File: src/rtl/control_types.sv
// Shared control types: memory access kinds, arbiter states, arbiter defaults.
package control_types;

  // Width/sign of a memory access; the memory performs extension on loads.
  typedef enum logic [2:0] {
    MEM_BYTE   = 3'd0,
    MEM_HALF   = 3'd1,
    MEM_WORD   = 3'd2,
    MEM_BYTE_U = 3'd4,
    MEM_HALF_U = 3'd5
  } mem_op_t;

  // Unified-memory port arbiter states.
  typedef enum logic [2:0] {
    IDLE     = 3'd0,
    ISSUE_IF = 3'd1,
    ISSUE_D  = 3'd2,
    RESP_IF  = 3'd3,
    RESP_D   = 3'd4
  } arb_state_t;

  // Default number of back-to-back data grants a waiting fetch tolerates.
  localparam int FETCH_STARVE_DEF = 4;

  // Access command captured at grant time and replayed onto the memory port.
  typedef struct packed {
    logic        wr;
    mem_op_t     op;
    logic [31:0] wdata;
  } acc_cmd_t;

endpackage

File: src/rtl/mem_port_arbiter_starve_ctr.sv
// Saturating starvation counter: counts data grants that bypassed a waiting fetch.
module mem_arb_starve_ctr #(
  parameter int MAX = 4
) (
  input  logic clk,
  input  logic resetn,
  input  logic clr,
  input  logic inc,
  output logic sat
);
  localparam int CW = (MAX < 1) ? 1 : $clog2(MAX + 1);

  logic [CW-1:0] cnt;

  // Clear has priority; increment stops once saturated.
  always_ff @(posedge clk or negedge resetn) begin
    if (!resetn)           cnt <= '0;
    else if (clr)          cnt <= '0;
    else if (inc && !sat)  cnt <= cnt + CW'(1);
  end

  assign sat = (cnt == CW'(MAX));

endmodule

File: src/rtl/mem_port_arbiter.sv
// Arbitrates the fetch and data ports onto one single-ported, registered-read memory.
module mem_port_arbiter
  import control_types::*;
#(
  parameter int ADDR_W       = 32,
  parameter int FETCH_STARVE = FETCH_STARVE_DEF
) (
  input  logic              clk,
  input  logic              resetn,
  // fetch port
  input  logic              if_req,
  input  logic [ADDR_W-1:0] if_addr,
  output logic [31:0]       if_rdata,
  output logic              if_valid,
  output logic              if_stall,
  // data port
  input  logic              d_req,
  input  logic              d_wr_en,
  input  mem_op_t           d_op,
  input  logic [ADDR_W-1:0] d_addr,
  input  logic [31:0]       d_wdata,
  output logic [31:0]       d_rdata,
  output logic              d_valid,
  output logic              d_stall,
  // memory port
  output logic              m_wr_en,
  output mem_op_t           m_op,
  output logic [ADDR_W-1:0] m_addr,
  output logic [31:0]       m_wdata,
  input  logic [31:0]       m_rdata
);

  arb_state_t        state, state_nxt;
  logic              grant_if, grant_d;
  logic              starve_sat;
  acc_cmd_t          cmd_q;
  logic [ADDR_W-1:0] addr_q;
  logic [31:0]       if_hold_q, d_hold_q;
  logic              unused_if_lo;

  // Fetches are always word accesses; the low address bits are dropped.
  assign unused_if_lo = ^if_addr[1:0];

  mem_arb_starve_ctr #(.MAX(FETCH_STARVE)) u_starve (
    .clk    (clk),
    .resetn (resetn),
    .clr    (grant_if | ~if_req),
    .inc    (grant_d),
    .sat    (starve_sat)
  );

  // State register.
  always_ff @(posedge clk or negedge resetn) begin
    if (!resetn) state <= IDLE;
    else         state <= state_nxt;
  end

  // Next state and grant decision; response states re-arbitrate like IDLE.
  always_comb begin
    state_nxt = state;
    grant_if  = 1'b0;
    grant_d   = 1'b0;
    case (state)
      IDLE, RESP_IF, RESP_D: begin
        if (if_req && (!d_req || starve_sat)) begin
          grant_if  = 1'b1;
          state_nxt = ISSUE_IF;
        end else if (d_req) begin
          grant_d   = 1'b1;
          state_nxt = ISSUE_D;
        end else begin
          state_nxt = IDLE;
        end
      end
      ISSUE_IF: state_nxt = RESP_IF;
      ISSUE_D:  state_nxt = RESP_D;
      default:  state_nxt = IDLE;
    endcase
  end

  // Capture the winner's command at grant; it stays on the memory port until the next grant.
  always_ff @(posedge clk or negedge resetn) begin
    if (!resetn) begin
      cmd_q  <= '{wr: 1'b0, op: MEM_WORD, wdata: '0};
      addr_q <= '0;
    end else if (grant_if) begin
      cmd_q  <= '{wr: 1'b0, op: MEM_WORD, wdata: '0};
      addr_q <= {if_addr[ADDR_W-1:2], 2'b00};
    end else if (grant_d) begin
      cmd_q  <= '{wr: d_wr_en, op: d_op, wdata: d_wdata};
      addr_q <= d_addr;
    end
  end

  assign m_wr_en = (state == ISSUE_D) && cmd_q.wr;
  assign m_op    = cmd_q.op;
  assign m_addr  = addr_q;
  assign m_wdata = cmd_q.wdata;

  // A response is only reported while its requester still wants it.
  assign if_valid = (state == RESP_IF) && if_req;
  assign d_valid  = (state == RESP_D)  && d_req;
  assign if_stall = if_req & ~if_valid;
  assign d_stall  = d_req  & ~d_valid;

  // Hold the last delivered read data between responses; stores leave d_rdata alone.
  always_ff @(posedge clk or negedge resetn) begin
    if (!resetn) begin
      if_hold_q <= '0;
      d_hold_q  <= '0;
    end else begin
      if (if_valid)              if_hold_q <= m_rdata;
      if (d_valid && !cmd_q.wr)  d_hold_q  <= m_rdata;
    end
  end

  // Read data is forwarded straight from memory in the response cycle.
  assign if_rdata = if_valid ? m_rdata : if_hold_q;
  assign d_rdata  = (d_valid && !cmd_q.wr) ? m_rdata : d_hold_q;

endmodule

File: config.mk
export PLATFORM = ihp-sg13g2
export DESIGN_NAME = mem_port_arbiter
export DESIGN_NICKNAME = d
export VERILOG_FILES = /design/src/rtl/control_types.sv /design/src/rtl/mem_port_arbiter_starve_ctr.sv /design/src/rtl/mem_port_arbiter.sv
export SDC_FILE = /design/constraint.sdc
export NUM_CORES = 1
export LEC_CHECK = 0
export BUFFER_PORTS_ARGS = -buffer_cell sg13g2_buf_2
export CORE_AREA = 20 20 201 204
export CTS_CLUSTER_DIAMETER = 40
export CTS_CLUSTER_SIZE = 6
export DETAILED_ROUTE_END_ITERATION = 7
export DIE_AREA = 0 0 221 224
export MAX_ROUTING_LAYER = Metal4
export PLACE_DENSITY_LB_ADDON = 0.05
export SYNTH_ARGS = -nofsm -noshare
export SYNTH_HDL_FRONTEND = slang
export SYNTH_SLANG_ARGS = --single-unit
File: constraint.sdc
create_clock -name clk -period 1.8 [get_ports clk]
set_input_delay 0.09 -clock clk [delete_from_list [all_inputs] [get_ports clk]]
set_output_delay 0.09 -clock clk [all_outputs]
set_load 0.02 [all_outputs]
==> results of run 1 <==
[per-stage QoR]
stage	setup slack, ps	TNS [ps]	power [uW]	instance area (sq um)	instances
2_1_floorplan	682.8	0	9081	11260	552
3_3_place_gp	397.2	0	10400	13140	813
5_1_grt	-9.381	-19.37	15400	16940	1011
3_5_place_dp	365.4	0	10440	13140	813
4_1_cts	34.58	0	14800	16880	1006
6_report	111.8	0	14700	16940	1011
[worst paths after layout]
check                       startpoint              end  slack [ps]  depth (start not counted)
hold reg to reg            m_wdata[18]      m_wdata[18]         280                          2
min in group asynchronous       resetn     if_hold_q[5]         360                          2
hold / removal                 d_op[1]          m_op[1]         240                          3
max in group asynchronous       resetn  u_starve.cnt[0]         910                          4
setup / recovery              state[0]      d_rdata[30]         110                          7
setup reg to reg              state[2]        m_addr[5]         130                          8
[logic make-up (layout without fill, tap and decap cells)]
logic type	Yosys count	in the layout	synth area share (%)
xor+xnor	1	1	0.1289
buf+inv	174	633	14.26
flops	138	138	60.03
mux	65	65	10.47
compound gates	77	77	7.685
simple gates	97	97	7.427
[flip-flops by register name, indices dropped and copies added, names as in the netlist]
register      cells
d_hold_q         32
if_hold_q        32
m_addr           32
m_wdata          32
m_op              3
state             3
u_starve.cnt      3
cmd_q             1
[synth_stat cells]
master    number  area share (%)
buf_1         37             2.4
and2_1         4            0.32
buf_16         8             3.2
nand2b_2       2            0.26
nand2_1       42             2.7
a21oi_1        3            0.24
inv_1        103             5.0
nor2_1         2            0.13
or2_1          1           0.081
a221oi_1      30             3.9
nand3b_1       1            0.11
nand4_1        3            0.29
nor2_2         1           0.097
a21o_1         1            0.11
nor3_1        31             2.5
nand3_1        3            0.24
nand2b_1       2            0.16
nor2b_1        1           0.081
mux2_1        65              10
dfrbpq_1     138              60
nand2_2        1           0.097
xor2_1         1            0.13
buf_2         10            0.81
and3_2         1            0.11
buf_4          6            0.77
o21ai_1       43             3.5
buf_8         10             2.1
nor2b_2        1            0.11
or4_1          1            0.13
[area by class of cell]
class	instances	area, sq um	share of cell area, %
clock buffer	49	1504	8.881
clock inverter	10	54.43	0.3214
inverter	103	560.7	3.310
multi-input combinational	240	2896	17.10
sequential	138	6760	39.91
timing repair buffer	471	5162	30.48
[worst max-delay path, delay by kind of cell (launching register included)]
family / cells / cell delay [ps]
buffers and inverters: 3 / 370
DFF: 1 / 210
muxes: 1 / 210
and+or+nand+nor: 3 / 440
[repair_timing]
item	in CTS	in global routing
gates resized for setup	0	4
endpoints found under the hold margin	137	0
setup buffers	1	5
pin swaps	0	2
setup endpoints to repair	24	69
hold buffers	133	0
[metal layers]
metal | vias to the layer above | wire (um)
Metal2 | 2430 | 14750
Metal5 | - | 0
Metal3 | 47 | 13750
Metal4 | 0 | 196
Metal1 | 2802 | -
[power breakdown]
| part | total, uW | internal [uW] | switching, uW |
|---|---|---|---|
| Combinational | 4530 | 2150 | 2380 |
| Sequential | 6440 | 6080 | 359 |
| Clock | 3730 | 2650 | 1090 |
| Total | 14700 | 10900 | 3820 |
==> summary.txt, run 1 <==
Pwr
  • VDD IR max: 11.41 mV
  • Pwr dens: 868.2 mW/mm^2
  • Leakage: 1.100 uW

Clock tree
  • Total CTS buffers: 49
  • H-tree levels: 5
  • CTS Buffer Depth: 3
  • Root Driver: buf_8
  • Clk pin slew, worst setup/hold paths: 30 ps
  • Clk sinks: 138
  • Worst-skew pair later-pin latency: 380 ps
  • CTS tree: built

Floorplanning
  • Core box area: 0.03206 sq mm
  • Die Y: 224 um
  • Tap cell count: 0
  • Boundary pin count: 272
  • Die Wd: 221 um
  • Die area: 0.04950 sq mm
  • Initial Utilization: 35.12%
  • Row Count: 47

Global route
  • GR Metal2 Demand/Resource: 17.93%
  • Total congestion overflow: 0
  • Global-route wire length before repair: 42600 um
  • Vias in the first global route: 5983
  • Largest net degree at the start of global routing: 17
  • Routing usage on Metal4: 0%
  • Initial antenna violation count: 0
  • Layer with the highest usage: Metal2
  • Metal3 usage: 12.97%
  • GRT Overall Usage: 10.51%

Logic synthesis
  • Yosys Warn Count: 1
  • Seq/Total Area, Yosys: 60.03%
  • Synth Register Bits: 138
  • Synthesized instance count: 552
  • Syn_area_per_cell: 20.40 sq um
  • Total nets after synthesis: 688
  • Cell variety after synth: 29
  • Synth Cell Area: 0.01126 sq mm

STA
  • Max-slew headroom: 90.81%
  • Max Freq: 592.4 MHz
  • WHS: 236.8 ps
  • Max Slew Vio Count: 0
  • Setup violations, final: 0
  • Slew @ Worst Pin: 230.5 ps
  • Worst Clk Skew: 17.30 ps
  • Max-fanout violation count: 1
  • Post-route minimum period: 1688 ps
  • Tcrit/Tclk final: 93.79%
  • Final Hold Fails: 0

Drt
  • Final routed DRC violation total: 0
  • Vias: 5279
  • Post-Route WL: 28700 um
  • Initial drt markers: 199
  • Wirelength per Cell: 28.38 um
  • Pre-antenna DRT Iters: 4
  • Vias per cell: 5.222
  • Routed Antenna Nets: 0

Status
  • Failing checks: fanout limit
  • Status: finished with violations

Setup path
  • Worst Path Arrival: 1600 ps
  • CP Max Fanout: 8
  • Startpoint Class: register
  • Crit Path Class: register to output pin
  • Critical Path RT: 1710 ps
  • Max stage delay cell, worst path: dfrbpq_1
  • Critical Path Sink Type: output pin
  • CP Cell Sequence: nor2_2 > and3_2 > nor2b_2 > buf_8 > buf_2 > mux2_1 > buf_2
  • Max incr delay on CP: 210 ps
  • Crit path top cell by count: buf_2

Worst hold path
  • Hold WC Path Type: input port to register

Final layout
  • Nets: 1139
  • Fillcell total: 1763
  • Util after Layout: 52.82%
  • Commonest non-fill, non-tap cell in the layout: buf_2
  • Share of cells above drive strength 1: 33.04%
  • # diodes: 0
  • Most frequent cells in the layout: buf_2 (275), dfrbpq_1 (138), dlygate4sd3_1 (133), inv_1 (113), mux2_1 (65)
  • Area added between synthesis and finish: 50.39%

Flow run
  • Max-cap violations: 0

Place
  • GPL Wtd Cong: 0.7621
  • IO buf count: 269
  • Final HPWL DP: 22190 um
No activity file was read; power rests on OpenSTA's default activity.
==> inputs of run 2 (changes only) <==
--- a/config.mk
+++ b/config.mk
@@ -6,13 +6,14 @@
 export NUM_CORES = 1
 export LEC_CHECK = 0
 export BUFFER_PORTS_ARGS = -buffer_cell sg13g2_buf_2
-export CORE_AREA = 20 20 201 204
+export CORE_AREA = 20 20 199 202
 export CTS_CLUSTER_DIAMETER = 40
 export CTS_CLUSTER_SIZE = 6
 export DETAILED_ROUTE_END_ITERATION = 7
-export DIE_AREA = 0 0 221 224
+export DIE_AREA = 0 0 219 222
 export MAX_ROUTING_LAYER = Metal4
 export PLACE_DENSITY_LB_ADDON = 0.05
 export SYNTH_ARGS = -nofsm -noshare
 export SYNTH_HDL_FRONTEND = slang
+export SYNTH_HIERARCHICAL = 1
 export SYNTH_SLANG_ARGS = --single-unit
==> run 2 against run 1 <==
  * The run still ends with fanout limit unresolved
  * Combinational power grew 4.6%
  * Total power grew 2.7%
  * Synthesized cell count shrank 1.3%
  * Critical endpoint is now m_addr[26]
  * Largest cell class unchanged
==> summary.txt, run 2 <==
Final layout
  • Share of cells above drive strength 1: 33.07% (+0.035 points)
  • # diodes: 0 (unchanged)
  • Fillcell total: 1703 (-3.4%)
  • Design area: 0.01696 sq mm (+0.16%)
  • Area of the multi-input gates: 0.003094 sq mm (+6.8%)
  • Nets: 1147 (+0.70%)
  • Layout Cells excl Fill: 1019 (+0.79%)
  • Commonest non-fill, non-tap cell in the layout: buf_2
  • Most frequent cells in the layout: buf_2 (278), dfrbpq_1 (138), dlygate4sd3_1 (131), nand2_1 (96), buf_1 (70)
  • Register area: 0.006760 sq mm (unchanged)
  • Area added between synthesis and finish: 53.83%

Floorplanning
  • Boundary pin count: 272 (unchanged)
  • Core box area: 0.03172 sq mm (-1.1%)
  • Row Count: 47 (unchanged)
  • Tap cell count: 0 (unchanged)
  • Initial Utilization: 34.76% (-0.36 points)
  • Die area: 0.04862 sq mm (-1.8%)
  • Die Wd: 219 um (-0.90%)
  • Die Y: 222 um (-0.89%)

Global route
  • Initial antenna violation count: 0 (unchanged)
  • Vias in the first global route: 5891 (-1.5%)
  • GRT Overall Usage: 10.93% (+0.43 points)
  • Total congestion overflow: 0 (unchanged)
  • Global-route wire length before repair: 42780 um (+0.44%)
  • Largest net degree at the start of global routing: 17 (unchanged)

Worst hold path
  • Hold WC Path Type: input port to async pin

Setup path
  • Worst Path Arrival: 1900 ps (+300 ps)
  • Crit Path Class: register to register
  • Crit path top cell by count: buf_1
  • CP Max Fanout: 7 (-1)
  • Critical Path Sink Type: register
  • Top cell family by delay on the critical path: buffers and inverters
  • WP buf/inv: 5 (+2)
  • Max incr delay on CP: 380 ps (+170 ps)
  • Max stage delay cell, worst path: dlygate4sd3_1
  • CP Cell Sequence: nand3b_1 > buf_4 > a221oi_1 > buf_2 > buf_1 > buf_1 > a21oi_1 > a22oi_1 > dlygate4sd3_1
  • Startpoint Class: register
  • Critical Path RT: 2040 ps (+330 ps)

Logic synthesis
  • Syn_area_per_cell: 20.23 sq um (-0.82%)
  • Top-area cell type share of the netlist area: 61.31% (+1.3 points)
  • Synth cell count leaders: dfrbpq_1 (138), nand2_1 (96), mux2_1 (64)
  • Total nets after synthesis: 681 (-1.0%)
  • Cell variety after synth: 24 (-17%)
  • Yosys Warn Count: 4 (+3)
  • Dominant cell type by area after synthesis: dfrbpq_1
  • Synth Cell Area: 0.01103 sq mm (-2.1%)
  • Seq/Total Area, Yosys: 61.31% (+1.3 points)
  • Synthesized instance count: 545 (-1.3%)
  • Synth area leaders: dfrbpq_1 (61%), mux2_1 (11%), nand2_1 (6.3%), a21oi_1 (4.6%), a22oi_1 (3.0%)
  • Primary FF master, synth: dfrbpq_1
  • Most frequent cell after synthesis: dfrbpq_1
  • Synth Register Bits: 138 (unchanged)

Pwr
  • Total power: 15100 uW (+2.7%)
  • Leakage: 1.083 uW (-1.5%)
  • Pwr dens: 890.1 mW/mm^2 (+2.5%)
  • VDD IR max: 10.46 mV (-8.4%)

Drt
  • Final routed DRC violation total: 0 (unchanged)
  • Vias per cell: 5.193 (-0.54%)
  • Initial drt markers: 227 (+14%)
  • Wirelength per Cell: 28.31 um (-0.28%)
  • Vias: 5292 (+0.25%)
  • Post-Route WL: 28840 um (+0.51%)
  • Routed Antenna Nets: 0 (unchanged)
  • Pre-antenna DRT Iters: 4 (unchanged)

STA
  • Setup ws final: 139.3 ps (+27.51 ps)
  • Setup TNS: 0 ps (unchanged)
  • Max-fanout violation count: 1 (unchanged)
  • Max-slew headroom: 90.84% (about the same)
  • Final Hold Fails: 0 (unchanged)
  • Max Slew Vio Count: 0 (unchanged)
  • Post-route minimum period: 1661 ps (-27.51 ps)
  • Slew @ Worst Pin: 229.6 ps (-0.9000 ps)
  • RSZ-0062 raised after global routing: no
  • Max Freq: 602.2 MHz (+1.7%)
  • Tcrit/Tclk final: 92.26% (-1.5 points)
  • Setup violations, final: 0 (unchanged)
  • Worst Clk Skew: 13.42 ps (-3.878 ps)

Place
  • GPL Wtd Cong: 0.7671 (+0.66%)
  • Final HPWL DP: 22390 um (+0.90%)
  • Pre-CTS WS: 278.5 ps (-86.86 ps)
  • Inst Count DP: 819 (+0.74%)
  • IO buf count: 269 (unchanged)
  • Placed cell area: 0.01318 sq mm (+0.25%)

Status
  • Status: finished with violations
  • Failing checks: fanout limit

Flow run
  • Max-cap violations: 0 (unchanged)

Clock tree
  • Total CTS buffers: 49 (unchanged)
  • CTS Buffer Depth: 3 (unchanged)
  • Root Driver: buf_8
  • CTS tree: built
  • H-tree levels: 5 (unchanged)
  • Clk sinks: 138 (unchanged)
  • Clk pin slew, worst setup/hold paths: 30 ps (about the same)
  • Worst-skew pair later-pin latency: 370 ps (about the same)
## run 2: cell families (layout without fill, tap and decap cells)
kind of cell / after synthesis / after routing / share of synthesized area [%]
xor gates and xnor gates: 2 / 2 / 0.2633
AOI/OAI and AO/OA: 106 / 106 / 9.369
muxes: 64 / 64 / 10.53
DFF: 138 / 138 / 61.31
buffers and inverters: 121 / 595 / 10.71
and+or+nand+nor: 114 / 114 / 7.816
## run 2: final cells by class
| class | instances | area share, % |
|---|---|---|
| sequential | 138 | 39.85 |
| timing repair buffer | 485 | 31.09 |
| multi-input combinational | 286 | 18.24 |
| clock buffer | 49 | 8.866 |
| inverter | 51 | 1.636 |
| clock inverter | 10 | 0.3209 |
## run 2: repair_timing
| item | in CTS | in global routing |
|---|---|---|
| setup buffers | 0 | 10 |
| pin swaps | 0 | 4 |
| endpoints found under the setup margin | 12 | 44 |
| endpoints found under the hold margin | 135 | 0 |
| resized for setup | 1 | 1 |
| hold buffers | 131 | 0 |
## run 2: path summary, 6_finish.rpt
kind                           from            to  slack, ps  cells past startpoint
hold reg to reg            state[2]      state[2]        280                      1
hold / removal               resetn  if_hold_q[1]        110                      2
min in group clk              d_req   m_wdata[24]        130                      5
setup / recovery           state[1]    m_addr[26]        140                      9
setup reg to reg           state[1]    m_addr[26]        140                      9
max in group asynchronous    resetn  if_hold_q[2]       1160                      4
## run 2: power breakdown
| part | internal, uW | switching, uW |
|---|---|---|
| clock | 2650 | 1090 |
| combinational | 2240 | 2500 |
| sequential | 6230 | 393 |
| total | 11100 | 3980 |
## run 2: stage by stage
stage | utilization [%] | hold slack, ps
2_1_floorplan | - | 171.3
3_3_place_gp | 41.54 | 233.8
3_5_place_dp | 41.54 | 239.7
4_1_cts | 53.19 | 108.3
5_1_grt | 53.48 | 103.9
6_report | 53.48 | 112.5
## run 2: routing by layer
| metal | routed length, um | global-route usage [%] |
|---|---|---|
| Metal4 | 260 | 0.1289 |
| Metal5 | 0 | - |
| Metal2 | 15220 | 19.48 |
| Metal3 | 13360 | 12.65 |
## run 2: worst reg2reg max path, delay by kind of cell (launching register included)
kind | cells | stage delay (ps)
flip-flops | 1 | 230
AO/OA/AOI/OAI | 3 | 280
AND/OR/NAND/NOR | 1 | 110
buffers and inverters | 5 | 920
==> inputs of run 3 (changes only) <==
--- a/config.mk
+++ b/config.mk
@@ -6,11 +6,11 @@
 export NUM_CORES = 1
 export LEC_CHECK = 0
 export BUFFER_PORTS_ARGS = -buffer_cell sg13g2_buf_2
-export CORE_AREA = 20 20 199 202
+export CORE_AREA = 20 20 191 211
 export CTS_CLUSTER_DIAMETER = 40
 export CTS_CLUSTER_SIZE = 6
 export DETAILED_ROUTE_END_ITERATION = 7
-export DIE_AREA = 0 0 219 222
+export DIE_AREA = 0 0 211 231
 export MAX_ROUTING_LAYER = Metal4
 export PLACE_DENSITY_LB_ADDON = 0.05
 export SYNTH_ARGS = -nofsm -noshare
==> run 3 against run 2 <==
  * Critical path type is now register to output pin
  * Sequential share of layout area increased by 0.094 points
  * Fmax is 0.66% lower
  * Largest power group unchanged
  * Hold slack worse by 21 ps
  * Critical path depth fell by 2
  * Combinational power decreased by 7.4%
  * The run still ends with fanout limit unresolved
  * Non-clock buffer count shrank 5
  * First-iteration DRC count down 1.8%
  * Flip-flop and latch count stayed put
  * Via count up 1.6%
==> summary.txt, run 3 (synthesis results as in run 2) <==
Place
  • Final HPWL DP: 22420 um (+0.14%)
  • Pre-CTS WS: 278.5 ps (-0.05100 ps)
  • GPL Wtd Cong: 0.7773 (+1.3%)
  • IO buf count: 269 (unchanged)

Clock tree
  • CTS Buffer Depth: 3 (unchanged)
  • Clk pin slew, worst setup/hold paths: 30 ps (about the same)
  • Total CTS buffers: 49 (unchanged)
  • Clk sinks: 138 (unchanged)
  • CTS tree: built
  • Worst-skew pair later-pin latency: 370 ps (about the same)
  • H-tree levels: 5 (unchanged)
  • Root Driver: buf_8

Setup path
  • Worst r2r path cells: 9 (unchanged)
  • Max incr delay on CP: 220 ps (-160 ps)
  • CP Cell Sequence: inv_1 > nor3_2 > and3_2 > buf_2 > buf_4 > mux2_1 > buf_2
  • WP buf/inv: 4 (-1)
  • Critical Path RT: 1710 ps (-330 ps)
  • Crit path top cell by count: buf_2
  • Max stage delay cell, worst path: and3_2
  • Startpoint Class: register
  • Stages on the worst setup path: 7 (-2)
  • CP Max Fanout: 7 (unchanged)
  • Crit Path Class: register to output pin
  • Worst Path Arrival: 1580 ps (-320 ps)
  • Critical Path Sink Type: output pin
  • Top cell family by delay on the critical path: buffers and inverters

Global route
  • GRT Overall Usage: 10.85% (-0.086 points)
  • Initial antenna violation count: 0 (unchanged)
  • Total congestion overflow: 0 (unchanged)
  • Vias in the first global route: 5933 (+0.71%)
  • Largest net degree at the start of global routing: 17 (unchanged)
  • Global-route wire length before repair: 43140 um (+0.83%)

Floorplanning
  • Row Count: 49 (+4.3%)
  • Tap cell count: 0 (unchanged)
  • Boundary pin count: 272 (unchanged)
  • Die Wd: 211 um (-3.7%)
  • Core box area: 0.03156 sq mm (-0.51%)
  • Die Y: 231 um (+4.1%)
  • Die area: 0.04874 sq mm (+0.25%)
  • Initial Utilization: 34.94% (+0.18 points)

STA
  • Post-route minimum period: 1672 ps (+11.10 ps)
  • Final Hold Fails: 0 (unchanged)
  • Setup ws final: 128.2 ps (-11.10 ps)
  • Max-fanout violation count: 1 (unchanged)
  • Worst Clk Skew: 5.000 ps (-8.420 ps)
  • Slew @ Worst Pin: 270.1 ps (+40.44 ps)
  • WHS: 91.92 ps (-20.56 ps)
  • RSZ-0062 raised after global routing: no
  • Tcrit/Tclk final: 92.88% (+0.62 points)
  • Max Freq: 598.2 MHz (-0.66%)
  • Max Slew Vio Count: 0 (unchanged)
  • Setup TNS: 0 ps (unchanged)
  • Setup violations, final: 0 (unchanged)
  • Max-slew headroom: 89.23% (-1.6 points)

Worst hold path
  • Hold WC Path Type: input port to register
  • Min-Delay Path Depth: 4

Pwr
  • VDD IR max: 10.02 mV (-4.1%)
  • Pwr dens: 871.5 mW/mm^2 (-2.1%)
  • Leakage: 1.074 uW (-0.87%)

Final layout
  • Nets: 1142 (-0.44%)
  • Area added between synthesis and finish: 53.47%
  • Commonest non-fill, non-tap cell in the layout: buf_2
  • # diodes: 0 (unchanged)
  • Share of cells above drive strength 1: 33.04% (-0.034 points)
  • Most frequent cells in the layout: buf_2 (277), dfrbpq_1 (138), dlygate4sd3_1 (131), nand2_1 (96), buf_1 (68)

Drt
  • Top routing layer in use: Metal4
  • Wirelength per Cell: 28.74 um (+1.5%)
  • Vias: 5376 (+1.6%)
  • Routed wl Metal4: 330 um (+27%)
  • Pre-antenna DRT Iters: 4 (unchanged)
  • Routed Antenna Nets: 0 (unchanged)
  • Initial drt markers: 223 (-1.8%)
  • WL Metal3: 13940 um (+4.3%)
  • Post-Route WL: 29140 um (+1.0%)
  • Final routed DRC violation total: 0 (unchanged)
  • Vias per cell: 5.302 (+2.1%)
  • Metal2 WL: 14870 um (-2.3%)

Status
  • Status: finished with violations
  • Failing checks: fanout limit

Flow run
  • Max-cap violations: 0 (unchanged)
==> run 3: cell count changes in the layout (fill, tap and decap cells not counted), sizes merged <==
cell and change:
buf -5
==> run 3: power by group <==
part,switching [uW],internal (uW)
logic,2470,1920
registers,401,6230
clock network,1090,2650
==> run 3: metrics by stage <==
step                cells  util [%]  instance area (sq um)  total power [uW]
finish               1014     53.62                  16920             14750
global route         1014     53.62                  16920             15430
CTS                  1009     53.43                  16860             14860
detailed placement    818     41.66                  13150             10840
global placement      818     41.66                  13150             10770
floorplan             545         -                  11030              9202
==> run 3: metal layers <==
| layer | up-vias | global-route usage (%) |
|---|---|---|
| Metal1 | 2811 | - |
| Metal2 | 2510 | 18.43 |
| Metal3 | 55 | 13.40 |
| Metal4 | 0 | 0 |
| Metal5 | - | - |
==> run 3: cell type report <==
cell class                 count  area, sq um
sequential                   138         6760
fill                        1709        14640
inverter                      51        277.6
multi-input combinational    286         3097
clock inverter                10        54.43
clock buffer                  49         1504
timing repair buffer         480         5231
==> run 3: final timing paths <==
path                        startpoint             to  slack, ps
setup / recovery              state[2]    d_rdata[19]        130
hold / removal                   d_req      cmd_q[35]         90
setup reg to reg              state[1]      m_addr[4]        140
hold reg to reg            m_wdata[24]    m_wdata[24]        280
max in group asynchronous       resetn  if_hold_q[12]       1200
min in group asynchronous       resetn  if_hold_q[16]        130
==> run 3: worst reg2reg max path, delay by kind of cell (launching register included) <==
| family | cells | stage delay (ps) |
|---|---|---|
| buf+inv | 5 | 870 |
| flops | 1 | 240 |
| simple gates | 1 | 160 |
| compound gates | 3 | 270 |
==> run 3: what timing repair did <==
| action | CTS | global route |
|---|---|---|
| pin swaps | 1 | 2 |
| endpoints found under the hold margin | 135 | 0 |
| resized for setup | 3 | 3 |
| setup buffers | 1 | 5 |
| setup endpoints to repair | 49 | 20 |
| hold buffers | 131 | 0 |
